==> config.mk <==
export PLATFORM = ihp-sg13g2
export DESIGN_NAME = dec_scan_n_flat
export DESIGN_NICKNAME = d
export VERILOG_FILES = /design/src/rtl/dec_scan_n_if.sv /design/src/rtl/dec_scan_n.sv /design/src/flat_wrapper.sv
export SDC_FILE = /design/constraint.sdc
export NUM_CORES = 1
export LEC_CHECK = 0
export BUFFER_PORTS_ARGS = -buffer_cell sg13g2_buf_2
export CAP_MARGIN = 20
export CORE_AREA = 20 20 83 86
export CTS_CLUSTER_SIZE = 6
export DETAILED_ROUTE_END_ITERATION = 12
export DIE_AREA = 0 0 103 106
export HOLD_SLACK_MARGIN = 0.02
export SYNTH_ARGS = -nofsm -noshare
export SYNTH_HDL_FRONTEND = slang
export SYNTH_SLANG_ARGS = --single-unit
export TNS_END_PERCENT = 1
==> constraint.sdc <==
create_clock -name clk -period 1 [get_ports clk]
set_input_delay 0.2 -clock clk [delete_from_list [all_inputs] [get_ports clk]]
set_output_delay 0.2 -clock clk [all_outputs]
set_load 0.03 [all_outputs]
==> src/rtl/dec_scan_n_if.sv <==
// Bus bundle for dec_scan_n: control/select inputs and registered decode outputs.
interface dec_scan_n_if #(
  parameter int SEL_W   = 2,
  parameter int DWELL_W = 4
);
  localparam int NOUT = 1 << SEL_W;

  logic               en;
  logic               mode;
  logic [SEL_W-1:0]   sel;
  logic [DWELL_W-1:0] dwell;
  logic [NOUT-1:0]    y;
  logic [SEL_W-1:0]   cur_idx;
  logic               wrap;

  modport master (output en, mode, sel, dwell, input y, cur_idx, wrap);
  modport slave  (input en, mode, sel, dwell, output y, cur_idx, wrap);
endinterface

==> src/rtl/dec_scan_n.sv <==
// Registered N-to-2^N decoder with selectable polarity, enable, and an
// auto-scan mode that walks the outputs with a programmable dwell.
module dec_scan_n #(
  parameter int SEL_W      = 2,
  parameter int ACTIVE_LOW = 1,
  parameter int DWELL_W    = 4
) (
  input  logic        clk,
  input  logic        rst,
  dec_scan_n_if.slave bus
);
  localparam int NOUT = 1 << SEL_W;
  localparam logic POL = (ACTIVE_LOW != 0);
  localparam logic [NOUT-1:0] INACT = {NOUT{POL}};
  localparam logic [NOUT-1:0] ON0   = INACT ^ NOUT'(1);

  typedef enum logic [1:0] {S_OFF, S_DIRECT, S_SCAN} state_t;

  state_t             state_q;
  logic [SEL_W-1:0]   idx_q;
  logic [SEL_W-1:0]   idx_inc;
  logic [DWELL_W-1:0] cnt_q;
  logic [NOUT-1:0]    y_q;
  logic [NOUT-1:0]    dec_sel;
  logic [NOUT-1:0]    dec_inc;
  logic               wrap_q;

  // SEL_W-bit add wraps NOUT-1 -> 0 for free.
  assign idx_inc = idx_q + 1'b1;

  for (genvar g = 0; g < NOUT; g++) begin : g_dec
    assign dec_sel[g] = (bus.sel == SEL_W'(g)) ^ POL;
    assign dec_inc[g] = (idx_inc == SEL_W'(g)) ^ POL;
  end

  always_ff @(posedge clk) begin
    if (rst) begin
      state_q <= S_OFF;
      y_q     <= INACT;
      idx_q   <= '0;
      cnt_q   <= '0;
      wrap_q  <= 1'b0;
    end else begin
      wrap_q <= 1'b0;
      if (!bus.en) begin
        state_q <= S_OFF;
        y_q     <= INACT;
        cnt_q   <= '0;
      end else if (!bus.mode) begin
        state_q <= S_DIRECT;
        y_q     <= dec_sel;
        idx_q   <= bus.sel;
        cnt_q   <= '0;
      end else if (state_q != S_SCAN) begin
        state_q <= S_SCAN;
        y_q     <= ON0;
        idx_q   <= '0;
        cnt_q   <= '0;
      end else if (cnt_q >= bus.dwell) begin
        // >= rather than == so a live dwell drop below cnt advances at once
        cnt_q  <= '0;
        idx_q  <= idx_inc;
        y_q    <= dec_inc;
        wrap_q <= &idx_q;
      end else begin
        cnt_q <= cnt_q + 1'b1;
      end
    end
  end

  assign bus.y       = y_q;
  assign bus.cur_idx = idx_q;
  assign bus.wrap    = wrap_q;
endmodule

==> src/flat_wrapper.sv <==
// flat-port wrapper written by rule: the top's interface ports become plain ports
module dec_scan_n_flat 
#(
  parameter int SEL_W      = 2,
  parameter int ACTIVE_LOW = 1,
  parameter int DWELL_W    = 4
)
  (clk, rst, bus_en, bus_mode, bus_sel, bus_dwell, bus_y, bus_cur_idx, bus_wrap);
  dec_scan_n_if #(.SEL_W(SEL_W), .DWELL_W(DWELL_W)) bus_i ();
  input  logic clk;
  input  logic rst;
  input wire logic [$bits(bus_i.en)-1:0] bus_en;
  input wire logic [$bits(bus_i.mode)-1:0] bus_mode;
  input wire logic [$bits(bus_i.sel)-1:0] bus_sel;
  input wire logic [$bits(bus_i.dwell)-1:0] bus_dwell;
  output wire logic [$bits(bus_i.y)-1:0] bus_y;
  output wire logic [$bits(bus_i.cur_idx)-1:0] bus_cur_idx;
  output wire logic [$bits(bus_i.wrap)-1:0] bus_wrap;
  assign bus_i.en = bus_en;
  assign bus_i.mode = bus_mode;
  assign bus_i.sel = bus_sel;
  assign bus_i.dwell = bus_dwell;
  assign bus_y = bus_i.y;
  assign bus_cur_idx = bus_i.cur_idx;
  assign bus_wrap = bus_i.wrap;
  dec_scan_n #(.SEL_W(SEL_W), .ACTIVE_LOW(ACTIVE_LOW), .DWELL_W(DWELL_W)) u_core (.clk(clk), .rst(rst), .bus(bus_i));
endmodule
==> results.cfg, run 1 <==
[finish]
num-fill-cells = 249
fin_nets = 134
layout_common_cells = buf_2, tiehi, nor2_1, buf_1, dfrbpq_1
n_antenna_cell = 0
drive_above_1_share_pct = 20.3
final_common_cell = buf_2
seq_area_sq_um = 639
multi_input_area_sq_um = 553
instances_no_fill = 123
area_delta_synth_final_pct = 29.7

[clock_network]
numCtsBuffers = 3
clkLatencyLatePin_ns = 0.17
cts.path.max_buffers = 2
cts_tree = built
path_clk_slew_ns = 0.08
clkSinkCount = 13
clock-root-buffer = buf_2
htreeDepth = 1

[sta]
drv_fanout = 0
tightest_slew_ns = 0.217
fin_hold_ws_ns = 0.250
drv_slew = 0
setup-tns-final_ns = -0.0558
max_freq_mhz = 976
setup_viol = 4
max_slew_margin_pct = 91.4
fin_ws_ns = -0.0242
fin_crit_ns = 1.02
rsz0062_at_grt = true
hold_violations = 0
skew_ns = 0.00258
fin_crit_sh_pct = 102

[power_and_ir_drop]
power_per_cell_area_mw_per_mm2 = 591
peakVddDrop_v = 0.00680
leakage_nw = 139

[grt]
use_metal4_pct = 0
grt_util_all_layers_pct = 3.28
grt_pass1_wl_um = 3900
metal3_usage_pct = 3.75
grt_max_degree = 8
antenna_found_initial = 0
grt_overflow = 0
grt_pass1_vias = 644
busiest_layer = Metal2
grt.metal2_usage_pct = 10.4

[placement]
globalplace.congestion = 0.468
io_buffers = 16
place_hpwl_um = 1940
place_ws_ns = -0.105
dp_cells = 118

[floorplan]
core-area_sq_mm = 0.00377
initial_utilization_pct = 32.9
io_pins = 17
taps = 0
placementRows = 16
die_width_um = 103
die_h_um = 106
die_area_sq_mm = 0.0109

[route]
drt_pre_antenna_iters = 3
wl_metal2_um = 1510
drc = 0
wl_per_cell_um = 19.0
num_vias = 611
via_per_inst = 4.97
wl_metal4_um = 26
postRouteAntennaNets = 0
drt_wl_total_um = 2330
wl_metal3_um = 797
first_iter_violations = 27

[run_status]
violations = setup timing
status = finished with violations

[setup_path]
crit_path_cell_trace = or2_1 > a221oi_1 > a221oi_1 > nor2b_2 > mux2_1
arrival_ns = 1.09
crit_required_ns = 1.07
critPathMostFrequentCell = a221oi_1
critPathBufInv = 0
slowest_stage = dfrbpq_2
critPathTopFamily = compound AO/OA/AOI/OAI gates
start_kind = flip-flop
critPathMaxStageDelay_ns = 0.22
worstSetupEndpointType = flip-flop
path_max_fanout = 4
critPathKind = flip-flop to flip-flop

[synth]
synth.cell_area_sq_mm = 0.00124
yosys.cell_types.count = 19
synth_area_leader_cell = dfrbpq_1
synth_top_area_share_pct = 51.3
avgSynthCellArea_sq_um = 15.9
synth-seq-cells = 13
yosysWarnings = 1
yosysSeqAreaShare_pct = 51.3
ys_top_cells_by_area = dfrbpq_1, nor2_1, a22oi_1
synthCells = 78

[hold_path]
hp-class = primary input to flip-flop

[run]
drv_cap = 0
## worst min-delay path, delay by kind of cell
family / cells / cell delay [ns]
buf+inv: 2 / 0.15
simple gates: 1 / 0.05
## per-layer routing
| metal | share of wire, % | vias to the layer above |
|---|---|---|
| Metal2 | 65 | 259 |
| Metal3 | 34 | 6 |
| Metal4 | 1.1 | 0 |
| Metal5 | 0 | - |
| Metal1 | - | 346 |
## worst paths after layout
check                  startpoint               endpoint  slack [ns]  depth (start not counted)
setup / recovery  u_core.cnt_q[2]  u_core.bus.cur_idx[1]       -0.02                          5
hold / removal           bus_mode      u_core.state_q[0]        0.25                          3
setup reg to reg  u_core.cnt_q[2]  u_core.bus.cur_idx[1]       -0.02                          5
hold reg to reg   u_core.bus.y[1]        u_core.bus.y[1]        0.31                          2
## through the flow
stage               utilization [%]  instance area (sq um)  power (mW)
floorplan                         -                   1330       0.756
global placement               41.3                   1560       0.790
detailed placement             41.3                   1560       0.792
CTS                            42.6                   1610       0.963
global route                   42.6                   1610       0.987
finish                         42.6                   1610       0.950
## sequential cells by signal, indices dropped and copies added, names as in the netlist
name and count:
u_core.bus.cur_idx 2, u_core.state_q 2, u_core.bus.wrap 1, u_core.bus.y 4
u_core.cnt_q 4
## cell type report
type / instances / share of cell area [%]
clock buffer: 3 / 1.69
clock inverter: 1 / 0.338
inverter: 9 / 3.04
multi-input combinational: 55 / 34.4
sequential: 13 / 39.7
tie: 13 / 5.86
timing repair buffer: 29 / 15.0
## cells in the mapped netlist
master,count
xnor2_1,3
mux2_1,2
or2_1,1
nor2b_2,2
and2_1,1
nand2_1,5
o21ai_1,5
inv_1,9
nor4_1,1
dfrbpq_1,13
nand3_1,2
nand3b_1,1
nor2b_1,5
nor2_1,12
a221oi_1,2
tiehi,1
xor2_1,2
nand2b_1,5
a22oi_1,6
## logic make-up (layout without fill, tap and decap cells)
| logic type | after synthesis | count (layout) | share of synthesized area, % |
|---|---|---|---|
| compound gates | 13 | 13 | 11.2 |
| xor+xnor | 5 | 5 | 5.85 |
| buf+inv | 9 | 42 | 3.95 |
| flops | 13 | 13 | 51.3 |
| mux | 2 | 2 | 2.92 |
| other cells | 1 | 13 | 0.585 |
| simple gates | 35 | 35 | 24.1 |
## repair_timing
action	in CTS	in global routing
endpoints found under the setup margin	10	11
resized for setup	3	1
hold endpoints to repair	0	0
setup buffers	1	0
pin swaps	3	0
hold buffers	0	0
## power by group
part / total (mW) / internal (mW) / switching [mW]
Sequential: 0.693 / 0.689 / 0.00441
Combinational: 0.0862 / 0.0399 / 0.0463
Clock: 0.171 / 0.0635 / 0.108
Total: 0.950 / 0.792 / 0.158
Power figures use the tool's default switching activity.
==> inputs of run 2 (changes only) <==
Settings changed: ABC_AREA set to 1, CELL_PAD_IN_SITES_DETAIL_PLACEMENT set to 2, CELL_PAD_IN_SITES_GLOBAL_PLACEMENT set to 2, CORE_AREA 20 20 83 86 to 20 20 88 91, DIE_AREA 0 0 103 106 to 0 0 108 111, PLACE_DENSITY_LB_ADDON set to 0.1.
==> results.cfg, run 2 <==
[sta]
setup_viol = 0
fin_ws_ns = 0.0229
rsz0062_at_grt = true
hold_violations = 0
setup-tns-final_ns = 0
max_slew_margin_pct = 93.8
drv_slew = 0
skew_ns = 0.00409
fin_crit_ns = 0.977
max_freq_mhz = 1020
tightest_slew_ns = 0.155
fin_crit_sh_pct = 97.7
drv_fanout = 0

[setup_path]
crit_path_cell_trace = xor2_1 > nor2_1 > nand2_2 > nand3_1 > buf_8 > inv_8 > nand2_2 > nor3_2
critPathKind = flip-flop to flip-flop
worstSetupEndpointType = flip-flop
critPathBufInv = 2
slowest_stage = dfrbpq_2
arrival_ns = 1.03
path_max_fanout = 6
critPathMaxStageDelay_ns = 0.22
start_kind = flip-flop
critPathTopFamily = simple AND/OR/NAND/NOR gates
critPathMostFrequentCell = nand2_2
crit_required_ns = 1.05

[route]
drc = 0
via_per_inst = 4.72
first_iter_violations = 15
postRouteAntennaNets = 0
drt_pre_antenna_iters = 2
wl_per_cell_um = 19.5
drt_wl_total_um = 2730
num_vias = 661

[finish]
layout_common_cells = buf_2, nand2_1, buf_1, nor2_1, tiehi
fin_util_pct = 37.6
n_antenna_cell = 0
final_common_cell = buf_2
fin_nets = 151
drive_above_1_share_pct = 29.3
area_delta_synth_final_pct = 34.7

[floorplan]
taps = 0
placementRows = 18
die_h_um = 111
initial_utilization_pct = 27.9
die_width_um = 108
core-area_sq_mm = 0.00460
die_area_sq_mm = 0.0120
io_pins = 17

[synth]
synthCells = 92
synth_area_leader_cell = dfrbpq_1
synth-seq-cells = 13
yosysMostFrequentCell = nand2_1
synth_ff_type = dfrbpq_1
ys_top_cells_by_area = dfrbpq_1, nand2_1, nor2_1
synthTopCellsByCount = nand2_1, nor2_1, dfrbpq_1
yosysSeqAreaShare_pct = 49.5
yosys.cell_types.count = 20
synth.cell_area_sq_mm = 0.00129
yosysWarnings = 1
avgSynthCellArea_sq_um = 14.0
synth_top_area_share_pct = 49.5

[placement]
globalplace.congestion = 0.487
place_hpwl_um = 2170
place_ws_ns = -0.0403
io_buffers = 16

[grt]
grt_overflow = 0
grt_pass1_wl_um = 4240
grt_util_all_layers_pct = 3.24
grt_max_degree = 9
grt_pass1_vias = 694
antenna_found_initial = 0

[clock_network]
clkSinkCount = 13
clkLatencyLatePin_ns = 0.18
numCtsBuffers = 3
htreeDepth = 1
cts_tree = built
clock-root-buffer = buf_2
path_clk_slew_ns = 0.08
cts.path.max_buffers = 2

[power_and_ir_drop]
peakVddDrop_v = 0.00398
leakage_nw = 177
power_per_cell_area_mw_per_mm2 = 561

[run]
drv_cap = 0

[run_status]
status = finished clean

[hold_path]
hp-class = primary input to flip-flop
[run 2: worst paths after layout]
| path | to | cells past startpoint | slack, ns | start |
|---|---|---|---|---|
| max | u_core.cnt_q[2] | 8 | 0.02 | u_core.cnt_q[3] |
| max reg2reg | u_core.cnt_q[2] | 8 | 0.02 | u_core.cnt_q[3] |
| min reg2reg | u_core.bus.y[1] | 2 | 0.32 | u_core.bus.y[1] |
| min | u_core.bus.cur_idx[1] | 4 | 0.21 | rst |
[run 2: cell families (layout without fill, tap and decap cells)]
| family | after synthesis | count (layout) | synth area share [%] |
|---|---|---|---|
| buf+inv | 14 | 50 | 7.19 |
| simple gates | 56 | 56 | 35.7 |
| flops | 13 | 13 | 49.5 |
| xor+xnor | 3 | 3 | 3.39 |
| compound gates | 5 | 5 | 3.66 |
| other cells | 1 | 13 | 0.564 |
[run 2: through the flow]
| step | power (mW) | area, sq um | cells | hold WS [ns] |
|---|---|---|---|---|
| after global placement | 0.804 | 1580 | 127 | 0.305 |
| final | 0.973 | 1730 | 140 | 0.208 |
| after floorplan | 0.766 | 1370 | 104 | 0.256 |
| after CTS | 0.977 | 1630 | 133 | 0.201 |
| after detailed placement | 0.805 | 1580 | 127 | 0.302 |
| after global routing | 1.02 | 1730 | 140 | 0.200 |
[run 2: power by group]
part,internal (mW),switching [mW],total (mW)
Sequential,0.692,0.00613,0.698
Combinational,0.0413,0.0573,0.0987
Clock,0.0636,0.112,0.176
Total,0.797,0.176,0.973
[run 2: routing by layer]
| metal | wire length (um) | share of wire (%) | global-route usage (%) |
|---|---|---|---|
| Metal3 | 1120 | 41 | 4.69 |
| Metal5 | 0 | 0 | 0 |
| Metal4 | 9 | 0.33 | 0 |
| Metal2 | 1600 | 59 | 8.92 |
[run 2: worst min-delay path, delay by kind of cell]
| family | cells | cell delay (ns) |
|---|---|---|
| buffers and inverters | 2 | 0.09 |
| and+or+nand+nor | 2 | 0.07 |
[run 2: repair_timing]
| action | CTS | global route |
|---|---|---|
| hold buffers | 0 | 0 |
| endpoints found under the setup margin | 3 | 10 |
| pin swaps | 0 | 4 |
| gates resized for setup | 2 | 14 |
| setup buffers | 2 | 7 |
[run 2: area by class of cell]
type                    count  area [sq um]
multi-input cells          64           588
flip-flops and latches     13           642
clock buffers               3          27.2
clock inverters             1          5.44
repair buffers             33           287
tie cells                  13          94.3
inverters                  13          88.9
fillers                   351          2870
==> inputs of run 3 (changes only) <==
Settings changed: CORE_AREA 20 20 88 91 to 20 20 86 89, CTS_BUF_LIST set to sg13g2_buf_4 sg13g2_buf_8, DIE_AREA 0 0 108 111 to 0 0 106 109.
==> results.cfg, run 3 (same netlist as run 2, synthesis figures left out) <==
[run_status]
status = finished clean

[setup_path]
worstRegToRegCells = 10
rr_startpoint = u_core.cnt_q[1]
setup.worst_path.start = u_core.cnt_q[1]
critPathKind = flip-flop to flip-flop
start_kind = flip-flop
r2r_slack_ns = 0.02
arrival_ns = 1.03
crit_required_ns = 1.05
path_max_fanout = 7
worstSetupEndpointType = flip-flop
r2r_end = u_core.cnt_q[2]
endpoint = u_core.cnt_q[2]

[grt]
grt_overflow = 0
antenna_found_initial = 0
grt_util_all_layers_pct = 3.20
grt_max_degree = 9
grt_pass1_wl_um = 4150
grt_pass1_vias = 677

[clock_network]
clkSinkCount = 13
cts_hold_buf = 0
cts_tree = built
numCtsBuffers = 3
htreeDepth = 1
clkLatencyLatePin_ns = 0.17
cts.path.max_buffers = 2
clock-root-buffer = buf_4
path_clk_slew_ns = 0.05

[run]
drv_cap = 0

[floorplan]
die_area_sq_mm = 0.0116
core-area_sq_mm = 0.00423
die_h_um = 109
io_pins = 17
taps = 0
placementRows = 17
die_width_um = 106
initial_utilization_pct = 30.4

[route]
drt_wl_total_um = 2590
drt_pre_antenna_iters = 4
via_per_inst = 4.72
first_iter_violations = 28
drc = 0
postRouteAntennaNets = 0
wl_per_cell_um = 19.3
num_vias = 633

[sta]
drv_fanout = 0
setup_viol = 0
rsz0062_at_grt = true
tightest_slew_ns = 0.142
max_freq_mhz = 1020
fin_crit_sh_pct = 98.3
skew_ns = 0.000913
fin_crit_ns = 0.983
max_slew_margin_pct = 94.3
drv_slew = 0
hold_violations = 0
fin_ws_ns = 0.0167

[placement]
place_hpwl_um = 2150
io_buffers = 16
place_ws_ns = -0.0552
place_area_sq_mm = 0.00156
globalplace.congestion = 0.478

[finish]
layout_common_cells = nand2_1, buf_2, nor2_1, tiehi, inv_1
fin_util_pct = 39.7
final_area_sq_mm = 0.00168
num-fill-cells = 309
final_common_cell = nand2_1
fin_nets = 145
area_delta_synth_final_pct = 30.3
n_antenna_cell = 0
drive_above_1_share_pct = 25.4

[power_and_ir_drop]
total_power_mw = 1.02
peakVddDrop_v = 0.00234
leakage_nw = 159
power_per_cell_area_mw_per_mm2 = 608

[hold_path]
hp-class = primary input to flip-flop
run 3: cell count changes in the layout (fill, tap and decap cells not counted), moves of 2 or more:
cell,before,now
buf_2,20,16
nand2_2,8,5
nor2_2,2,0
nand2_1,17,20
buf_1,15,10
buf_4,0,3
nor2_1,13,15
run 3: worst min path at each step:
| stage | from | endpoint | slack [ns] | cells past startpoint |
|---|---|---|---|---|
| global placement | u_core.bus.y[3] | u_core.bus.y[3] | 0.31 | 2 |
| detailed placement | u_core.bus.y[0] | u_core.bus.y[0] | 0.32 | 2 |
| global route | rst | u_core.bus.cur_idx[0] | 0.24 | 4 |
| finish | rst | u_core.bus.cur_idx[0] | 0.23 | 4 |
| CTS | rst | u_core.bus.cur_idx[0] | 0.22 | 4 |
| floorplan | bus_mode | u_core.state_q[0] | 0.26 | 1 |
run 3: timing repair:
action,CTS,global route
endpoints found under the setup margin,6,10
pin swaps,3,2
gates resized for setup,4,5
setup buffers,1,4
run 3: layout make-up:
| class | count | area [sq um] | area share [%] |
|---|---|---|---|
| multi-input combinational | 64 | 570 | 34.0 |
| tie | 13 | 94.3 | 5.63 |
| sequential | 13 | 642 | 38.3 |
| clock inverter | 1 | 5.44 | 0.325 |
| timing repair buffer | 27 | 241 | 14.4 |
| inverter | 13 | 79.8 | 4.76 |
| clock buffer | 3 | 43.5 | 2.60 |
run 3: per-layer routing:
metal	global-route usage (%)	part of all wire [%]	routed length (um)	vias to the layer above
Metal5	0	0	0	-
Metal3	4.03	35	897	2
Metal4	0	0.077	2	0
Metal1	-	-	-	370
Metal2	9.36	65	1690	261
run 3: power by group:
part	internal, mW	total (mW)	switching (mW)
Clock	0.114	0.221	0.107
Sequential	0.698	0.704	0.00589
Combinational	0.0388	0.0945	0.0557
Total	0.850	1.02	0.169
run 3: critical path: stages, from the launching register on:
cell and delay, ns:
dfrbpq_2 0.20, inv_1 0.03, nand2_1 0.06, nand2_2 0.04, nand2_2 0.05, nand2_2 0.04
nand3_1 0.11, buf_8 0.11, inv_4 0.03, nand2_2 0.08, nor3_2 0.10
run 3: through the flow:
stage          setup TNS (ns)  instances  hold slack (ns)
5_1_grt                -0.297        134            0.241
6_report                    0        134            0.230
4_1_cts                     0        130            0.220
3_3_place_gp           -0.120        125            0.307
3_5_place_dp           -0.288        125            0.319
2_1_floorplan               0        104            0.256
